==> src/rtl/ramb16_arb_pkg.sv <==
// Shared constants, FSM encoding and RAM address helper for the
// four-way RAMB16 port arbiter (512x36 aspect ratio).
package ramb16_arb_pkg;

  localparam int NREQ   = 4;
  localparam int ADDR_W = 9;
  localparam int DATA_W = 36;

  typedef enum logic {
    CLEAR = 1'b0,
    RUN   = 1'b1
  } state_t;

  // 36-bit aspect ratio: word index sits at bits [13:5].
  function automatic logic [14:0] ram_addr(
    input logic [ADDR_W-1:0] word
  );
    return {1'b0, word, 5'b0};
  endfunction

endpackage

==> src/rtl/rr_arb4.sv <==
// Combinational 4-way round-robin picker.
// Ports: req (requests), ptr (highest-priority index), gnt (one-hot).
module rr_arb4 (
  input  logic [3:0] req,
  input  logic [1:0] ptr,
  output logic [3:0] gnt
);

  logic [7:0] dbl;
  logic [7:0] back;
  logic [3:0] rot;
  logic [3:0] pick;

  // Rotate so ptr lands at bit 0, take lowest set bit, rotate back.
  always_comb begin
    dbl  = {req, req} >> ptr;
    rot  = dbl[3:0];
    pick = rot & (~rot + 4'd1);
    back = {pick, pick} << ptr;
    gnt  = back[7:4];
  end

endmodule

==> src/rtl/ramb16_port_arb.sv <==
// Shares one RAMB16 512x36 port among four requesters, clearing the array
// after reset. RAMB16_ARB_OUTREG_EN selects the RAM output register (L=2).
// Ports: CLK/RST, REQ/WE/ADDR/DI per requester, GNT/RVALID/DO/READY back,
// RAM_* drive one ramb16 port directly.
module ramb16_port_arb
  import ramb16_arb_pkg::*;
#(
  parameter int DEPTH = 512
) (
  input  logic                   CLK,
  input  logic                   RST,
  input  logic [NREQ-1:0]        REQ,
  input  logic [NREQ-1:0]        WE,
  input  logic [NREQ*ADDR_W-1:0] ADDR,
  input  logic [NREQ*DATA_W-1:0] DI,
  output logic [NREQ-1:0]        GNT,
  output logic [NREQ-1:0]        RVALID,
  output logic [DATA_W-1:0]      DO,
  output logic                   READY,
  output logic                   RAM_EN,
  output logic                   RAM_SSR,
  output logic                   RAM_REGCE,
  output logic [3:0]             RAM_WE,
  output logic [14:0]            RAM_ADDR,
  output logic [31:0]            RAM_DI,
  output logic [3:0]             RAM_DIP,
  input  logic [31:0]            RAM_DO,
  input  logic [3:0]             RAM_DOP
);

  state_t            state;
  state_t            state_n;
  logic [ADDR_W-1:0] cnt;
  logic [1:0]        ptr;
  logic [1:0]        idx;
  logic [NREQ-1:0]   arb_gnt;
  logic [NREQ-1:0]   rd_tag;
  logic [NREQ-1:0]   tag_out;
  logic [ADDR_W-1:0] word;
  logic [DATA_W-1:0] din;

  rr_arb4 u_arb (
    .req(REQ),
    .ptr(ptr),
    .gnt(arb_gnt)
  );

  assign GNT     = (state == RUN) ? arb_gnt : '0;
  assign READY   = (state == RUN);
  assign RAM_SSR = RST;
  assign DO      = {RAM_DOP, RAM_DO};
  assign rd_tag  = GNT & ~WE;

  always_comb begin
    idx = '0;
    unique case (1'b1)
      GNT[0]:  idx = 2'd0;
      GNT[1]:  idx = 2'd1;
      GNT[2]:  idx = 2'd2;
      GNT[3]:  idx = 2'd3;
      default: idx = 2'd0;
    endcase
  end

  assign word = ADDR[int'(idx)*ADDR_W +: ADDR_W];
  assign din  = DI[int'(idx)*DATA_W +: DATA_W];

  always_comb begin
    state_n = state;
    if (state == CLEAR && cnt == ADDR_W'(DEPTH-1))
      state_n = RUN;
  end

  always_comb begin
    RAM_EN   = 1'b0;
    RAM_WE   = '0;
    RAM_ADDR = '0;
    RAM_DI   = '0;
    RAM_DIP  = '0;
    if (state == CLEAR) begin
      RAM_EN   = 1'b1;
      RAM_WE   = 4'hF;
      RAM_ADDR = ram_addr(cnt);
    end else if (|GNT) begin
      RAM_EN   = 1'b1;
      RAM_WE   = {4{WE[idx]}};
      RAM_ADDR = ram_addr(word);
      RAM_DI   = din[31:0];
      RAM_DIP  = din[35:32];
    end
  end

  always_ff @(posedge CLK) begin
    if (RST) begin
      state <= CLEAR;
      cnt   <= '0;
      ptr   <= '0;
    end else begin
      state <= state_n;
      if (state == CLEAR)
        cnt <= cnt + 1'b1;
      if (|GNT)
        ptr <= idx + 2'd1;
    end
  end

`ifdef RAMB16_ARB_OUTREG_EN
  logic [NREQ-1:0] tag1;
  logic [NREQ-1:0] tag2;

  assign RAM_REGCE = 1'b1;
  assign tag_out   = tag2;

  always_ff @(posedge CLK) begin
    if (RST) begin
      tag1 <= '0;
      tag2 <= '0;
    end else begin
      tag1 <= rd_tag;
      tag2 <= tag1;
    end
  end
`else
  logic [NREQ-1:0] tag1;

  assign RAM_REGCE = 1'b0;
  assign tag_out   = tag1;

  always_ff @(posedge CLK) begin
    if (RST)
      tag1 <= '0;
    else
      tag1 <= rd_tag;
  end
`endif

  // A read issued just before reset must not surface while RST is high;
  // the flop flush only takes effect at the next edge.
  assign RVALID = RST ? '0 : tag_out;

endmodule

==> config.mk <==
export PLATFORM = asap7
export DESIGN_NAME = ramb16_port_arb
export DESIGN_NICKNAME = d
export VERILOG_FILES = /design/src/rtl/ramb16_arb_pkg.sv /design/src/rtl/rr_arb4.sv /design/src/rtl/ramb16_port_arb.sv
export SDC_FILE = /design/constraint.sdc
export NUM_CORES = 1
export LEC_CHECK = 0
export ABC_AREA = 1
export BUFFER_PORTS_ARGS = -buffer_cell BUFx4_ASAP7_75t_R
export CAP_MARGIN = 40
export CORE_MARGIN = 1.5
export CORE_UTILIZATION = 44
export CORNER = BC
export DETAILED_ROUTE_END_ITERATION = 6
export PLACE_DENSITY = 0.89
export SETUP_SLACK_MARGIN = 50.0
export SYNTH_ARGS = -nofsm -noshare
export SYNTH_HDL_FRONTEND = slang
export SYNTH_HIERARCHICAL = 1
export SYNTH_MINIMUM_KEEP_SIZE = 0
export SYNTH_SLANG_ARGS = --single-unit
==> constraint.sdc <==
# times in ps, capacitances in fF
create_clock -name CLK -period 365 [get_ports CLK]
set_clock_uncertainty 10 [all_clocks]
set_input_delay 18.25 -clock CLK [delete_from_list [all_inputs] [get_ports CLK]]
set_output_delay 18.25 -clock CLK [all_outputs]
set_load 3 [all_outputs]
After elaboration in Yosys (flattened, before gate mapping)
Index checks and enable logic that the tools add are counted.
{ "op_classes": {"multipliers": 2, "muxes": 15, "order_cmp": 1, "reduce_logical": 2, "n_bitwise": 5, "n_eq_ne": 1, "add_sub_neg": 3, "shift": 4} }
{ "ops": {"columns": ["op", "count"], "rows": [
  ["$shiftx 144x9->36", 1],
  ["$mux 32", 2],
  ["$shiftx 36x7->9", 1],
  ["$mux 14", 2],
  ["$mux 4", 6],
  ["$mul 2x4->6 const B", 2],
  ["$add 9x1->9 const B", 1],
  ["$eq 9x9->1 const B", 1],
  ["$and 4x4->4", 2],
  ["$not 4->4", 2],
  ["$shl 8x2->8", 1],
  ["$shr 8x2->4", 1],
  ["$pmux 2 s3", 1],
  ["$add 4x1->4 const B", 1],
  ["$reduce_or 4->1", 1],
  ["$lt 2x3->1 const B", 1],
  ["$mux 1", 3],
  ["$add 2x1->2 const B", 1],
  ["$bmux 1 s2", 1],
  ["$logic_and 1x1->1", 1],
  ["$not 1->1", 1]
]} }
{ "totals": {"inputBits": 226, "register_bits": 16} }

Longest topological paths before layout
{ "depth": {"depth_word": 11, "depth_mapped": 18, "mapped_depth_nobuf": 14} }

Hierarchy
Netlist, hierarchy kept.
{ "by_module_without_submodules": {"columns": ["module", "area_each_um2", "instances", "seq_area_each_um2", "cells_per_inst"], "rows": [
  ["ramb16_port_arb", 52.313, 1, 4.666, 566],
  ["rr_arb4", 5.365, 1, 0.000, 52]
]} }

Worst setup path before layout
Ideal clock, no wire load.
{ "synth_timing": {"kind": "register -> output", "start": "reg ptr[0]", "end": "out RAM_WE[1]", "path_slack_ps": 36.6, "required_time_ps": 336.8, "path_stages_with_launch": 18, "arrival_time_ps": 300.1, "cell_sequence": "DFFHQNx1 INVx1 BUFx6f NAND2x2 AOI21x1 NOR2x2 NAND2x2 OAI21x1 NAND2x1 AOI21x1 INVx1 AOI21x1 BUFx2 BUFx2 OAI21x1 OAI21x1 OAI21x1 BUFx2"} }
{ "synth_via": {"elab_chain_cells": 11, "word_cells_on_any_way": 12, "classes_between": "add/sub: 1; shift: 2; mux: 6; bitwise: 2; reduce/logical: 1"} }
{ "synth_rtl": {"columns": ["item", "line_no", "source"], "rows": [
  ["from (decl)", "ramb16_port_arb.sv:34", "logic [1:0] ptr;"],
  ["from (signal assigned)", "ramb16_port_arb.sv:103", "ptr <= idx + 2'd1;"],
  ["$shr 8x2->4", "rr_arb4.sv:16", "dbl = {req, req} >> ptr;"],
  ["$not 4->4", "rr_arb4.sv:18", "pick = rot & (~rot + 4'd1);"],
  ["$add 4x1->4", "rr_arb4.sv:18", null],
  ["$and 4x4->4", "rr_arb4.sv:18", null],
  ["$shl 8x2->8 *", "rr_arb4.sv:19", "back = {pick, pick} << ptr;"],
  ["named net arb_gnt[3]", "ramb16_port_arb.sv:36", "logic [NREQ-1:0] arb_gnt;"],
  ["$mux 4 *", "ramb16_port_arb.sv:48", "assign GNT = (state == RUN) ? arb_gnt : '0;"],
  ["$pmux 2 s3", "ramb16_port_arb.sv:56", "unique case (1'b1)"],
  ["$bmux 1 s2", "ramb16_port_arb.sv:86", "RAM_WE = {4{WE[idx]}};"],
  ["$mux 1 (implied by the code)", "ramb16_port_arb.sv:86", null],
  ["$mux 4 *", "ramb16_port_arb.sv:84", "end else if (|GNT) begin"],
  ["$mux 4 *", "ramb16_port_arb.sv:80", "if (state == CLEAR) begin"],
  ["to (decl)", "ramb16_port_arb.sv:23", "output logic [3:0] RAM_WE,"]
]} }
The timed path passes the listed nets; every way through them passes the cells marked *. The select of a mux whose other input is x is not followed.

Worst setup path after layout
{ "layout_timing": {"start": "reg ptr[0]", "end": "out RAM_ADDR[13]"} }
{ "layout_via": {"elab_chain_cells": 11, "word_cells_on_any_way": 12, "classes_between": "add/sub: 1; mul: 1; shift: 3; mux: 4; bitwise: 2; reduce/logical: 1"} }
{ "layout_rtl": {"columns": ["item", "line_no", "source"], "rows": [
  ["$shr 8x2->4", "rr_arb4.sv:16", null],
  ["$not 4->4", "rr_arb4.sv:18", null],
  ["$add 4x1->4", "rr_arb4.sv:18", null],
  ["$and 4x4->4", "rr_arb4.sv:18", null],
  ["$shl 8x2->8 *", "rr_arb4.sv:19", null],
  ["named net arb_gnt[3]", "ramb16_port_arb.sv:36", null],
  ["$mux 4 *", "ramb16_port_arb.sv:48", null],
  ["$pmux 2 s3", "ramb16_port_arb.sv:56", null],
  ["$mul 2x4->6", "ramb16_port_arb.sv:65", "assign word = ADDR[int'(idx)*ADDR_W +: ADDR_W];"],
  ["$shiftx 36x7->9", "ramb16_port_arb.sv:65", null],
  ["$mux 14 *", "ramb16_port_arb.sv:84", null],
  ["$mux 14 *", "ramb16_port_arb.sv:80", null],
  ["to (decl)", "ramb16_port_arb.sv:24", "output logic [14:0] RAM_ADDR,"]
]} }
The timed path passes the listed nets; every way through them passes the cells marked *.

==> run metrics <==
DRT Pass-1 Iters 5; first-pass GRT wire length 2.96 mm; DR iter-0 viols 38; top-level I/O count 329; CP Launch Type flop; FP Rows 41; final worst path period need 363 ps; die area 209 sq um; Crit path max-delay family buffers and inverters; GP Congestion 0.573; status completed; YS warnings 33; Slowest cell on crit path DFFHQNx1; total grt overflow 0; Final Hold Vio Count 0; Clock transition at path regs 16 ps; Buffers & Inverters on Critical Path 8; final setup margin 1.50 ps; WS Path Type flop to output port; Max Fclk 2.75 GHz; P&R area growth vs syn 61.8%; DR WL/cell 2.21 microns; Vias 5974; Worst setup EP type output port; fin util 74.0%; power consumption 0.252 mW; Residual DRC 0; Largest stage delay, worst path 42 ps; htree depth 1; sequential share of the synthesized area 8.09%; Clock Tree Buf Depth 2; CP max FO 6; Placement Setup Slack 14.3 ps; routed wire length 2.09 mm; Skew-Pair Late Insertion Delay 38 ps; Slew @ Worst Pin 80.6 ps; Critical Path RT 337 ps; PD cells 2700 mW/mm^2; Final Setup Violations 0; vias in the first global route 5762; core area 126 sq um; max-slew violations 0; Slew HR 74.8%; height of the chip 14.4 microns; Post-DP HPWL 1.51 mm; ANT cells 0; gr usage total 11.0%; Final TNS setup 0 ps; VDD IR max 1.90 mV; Nets 1091; Max Cap Viol 0; chip width 14.4 microns; clock sinks 16; crit path cell chain INVx3 -> BUFx6f -> BUFx3 -> NOR2x2 -> OAI21x1 -> NAND2x1 -> NAND2x1 -> OAI21x1 -> NAND2x1 -> AOI21x1 -> INVx2 -> AOI21x1 -> BUFx3 -> BUFx6f -> BUFx16f -> AND2x4 -> OAI21x1 -> OAI21x1 -> BUFx4f; post-synth cell types 23; Starting Density 45.7%; FF+latch count, synth 16; largest net degree at the start of global routing 36; Worst path most repeated cell OAI21x1; Post-Syn Instances 618; share of cells above drive strength 1 47.8%; Routed Antenna Nets 0; Synth Cell Area 57.7 sq um; CTS tree done; TritonCTS Buffers 3; P_leak 80.8 nW; Root Driver BUFx4; RSZ-0062 raised after global routing yes; worst min-delay path class input port to flop; Worst Path Arrival 335 ps; Via density 6.32; Period Utilization, post-route 99.6%; IO Port Bufs 249; Mean Syn Cell Area 0.0933 sq um
==> final timing paths <==
path / slack (ps) / from / end / depth (start not counted)
hold / removal: 4 / WE[3] / tag1[3] / 4
setup / recovery: 2 / ptr[0] / RAM_ADDR[13] / 19
hold reg to reg: 36 / cnt[3] / cnt[3] / 1
setup reg to reg: 50 / ptr[0] / ptr[0] / 19
==> cell families after synthesis <==
group | share of synthesized area, %
flip-flops | 8.09
XOR/XNOR | 0.303
AO/OA/AOI/OAI | 34.1
buffers and inverters | 18.5
other | 0.0758
AND/OR/NAND/NOR | 38.9
==> synth_stat cells <==
library cell	instances	area (sq um)
AND2x2	20	1.75
AND3x1	8	0.700
AO21x1	47	4.11
AOI21x1	57	6.65
BUFx2	71	5.18
BUFx3	13	1.14
BUFx4f	1	0.117
BUFx6f	5	0.729
DFFHQNx1	16	4.67
INVx1	75	3.28
INVx3	1	0.0729
INVx4	2	0.175
NAND2x1	172	15.0
NAND2x2	3	0.437
NAND3x1	3	0.481
NOR2x1	34	2.97
NOR2x2	2	0.292
NOR3x1	4	0.642
OA21x2	36	3.67
OAI21x1	45	5.25
OR4x1	1	0.102
TIELOx1	1	0.0437
XNOR2x1	1	0.175
==> cell type report <==
| type | count | area, sq um |
|---|---|---|
| clock buffer | 4 | 0.423 |
| fill | 581 | 32.8 |
| inverter | 78 | 3.67 |
| multi-input combinational | 433 | 43.5 |
| sequential | 16 | 4.67 |
| tap | 82 | 2.39 |
| tie | 7 | 0.306 |
| timing repair buffer | 326 | 38.3 |
==> per-layer routing <==
| metal | wire [microns] | global-route usage [%] | vias to the layer above |
|---|---|---|---|
| M3 | 950 | 20.6 | 455 |
| M2 | 628 | 20.9 | 2960 |
| M7 | 0 | 0 | - |
| M1 | - | - | 2369 |
| M4 | 332 | 7.34 | 166 |
| M6 | 17 | 0.965 | 0 |
| M5 | 162 | 5.06 | 24 |
==> report_power, final <==
part / switching [mW] / internal [mW] / leakage (nW) / total [mW]
Combinational: 0.0484 / 0.0853 / 77.8 / 0.134
Clock: 0.0231 / 0.0263 / 0.315 / 0.0494
Sequential: 0.00178 / 0.0671 / 2.63 / 0.0688
==> placed cells by master, fill, tap and decap left out, types with 3 or more instances in the layout <==
| master | Yosys | routed |
|---|---|---|
| AO21x1 | 47 | 47 |
| BUFx16f | 0 | 3 |
| AND2x4 | 0 | 6 |
| NAND2x2 | 3 | 15 |
| INVx2 | 0 | 3 |
| AND3x1 | 8 | 8 |
| BUFx4f | 1 | 52 |
| BUFx12f | 0 | 20 |
| AOI21x1 | 57 | 57 |
| INVx1 | 75 | 70 |
| DFFHQNx1 | 16 | 16 |
| BUFx2 | 71 | 8 |
| BUFx3 | 13 | 25 |
| NOR2x2 | 2 | 3 |
| TIELOx1 | 1 | 7 |
| INVx4 | 2 | 3 |
| NOR2x1 | 34 | 33 |
| BUFx6f | 5 | 16 |
| OA21x2 | 36 | 36 |
| AND2x2 | 20 | 14 |
| NOR3x1 | 4 | 4 |
| OAI21x1 | 45 | 45 |
| BUFx4 | 0 | 205 |
| NAND2x1 | 172 | 160 |
==> flip-flops by register name, summed over array words and instances (netlist names) <==
signal / flops
cnt: 9
tag1: 4
ptr: 2
READY: 1
==> worst min-delay path, delay by kind of cell <==
family | cells | cell delay, ps
and+or+nand+nor | 1 | 13
buffers and inverters | 3 | 33
==> repair_timing <==
item                                    CTS  global route
pin swaps                                43            31
hold buffers                              8             0
setup buffers                            18            16
endpoints found under the setup margin   50            50
resized for setup                        77            65
endpoints found under the hold margin     8             0
cloned                                   10             8
==> per-stage QoR <==
| stage | hold WS, ps | instance area [sq um] | cells |
|---|---|---|---|
| 4_1_cts | 2.92 | 88.4 | 922 |
| 3_5_place_dp | 26.6 | 80.9 | 882 |
| 6_report | 4.32 | 93.3 | 946 |
| 2_1_floorplan | 12.9 | 58.0 | 624 |
| 3_3_place_gp | 26.6 | 80.9 | 882 |
| 5_1_grt | 3.92 | 93.3 | 946 |
No activity file was read; power rests on OpenSTA's default activity.
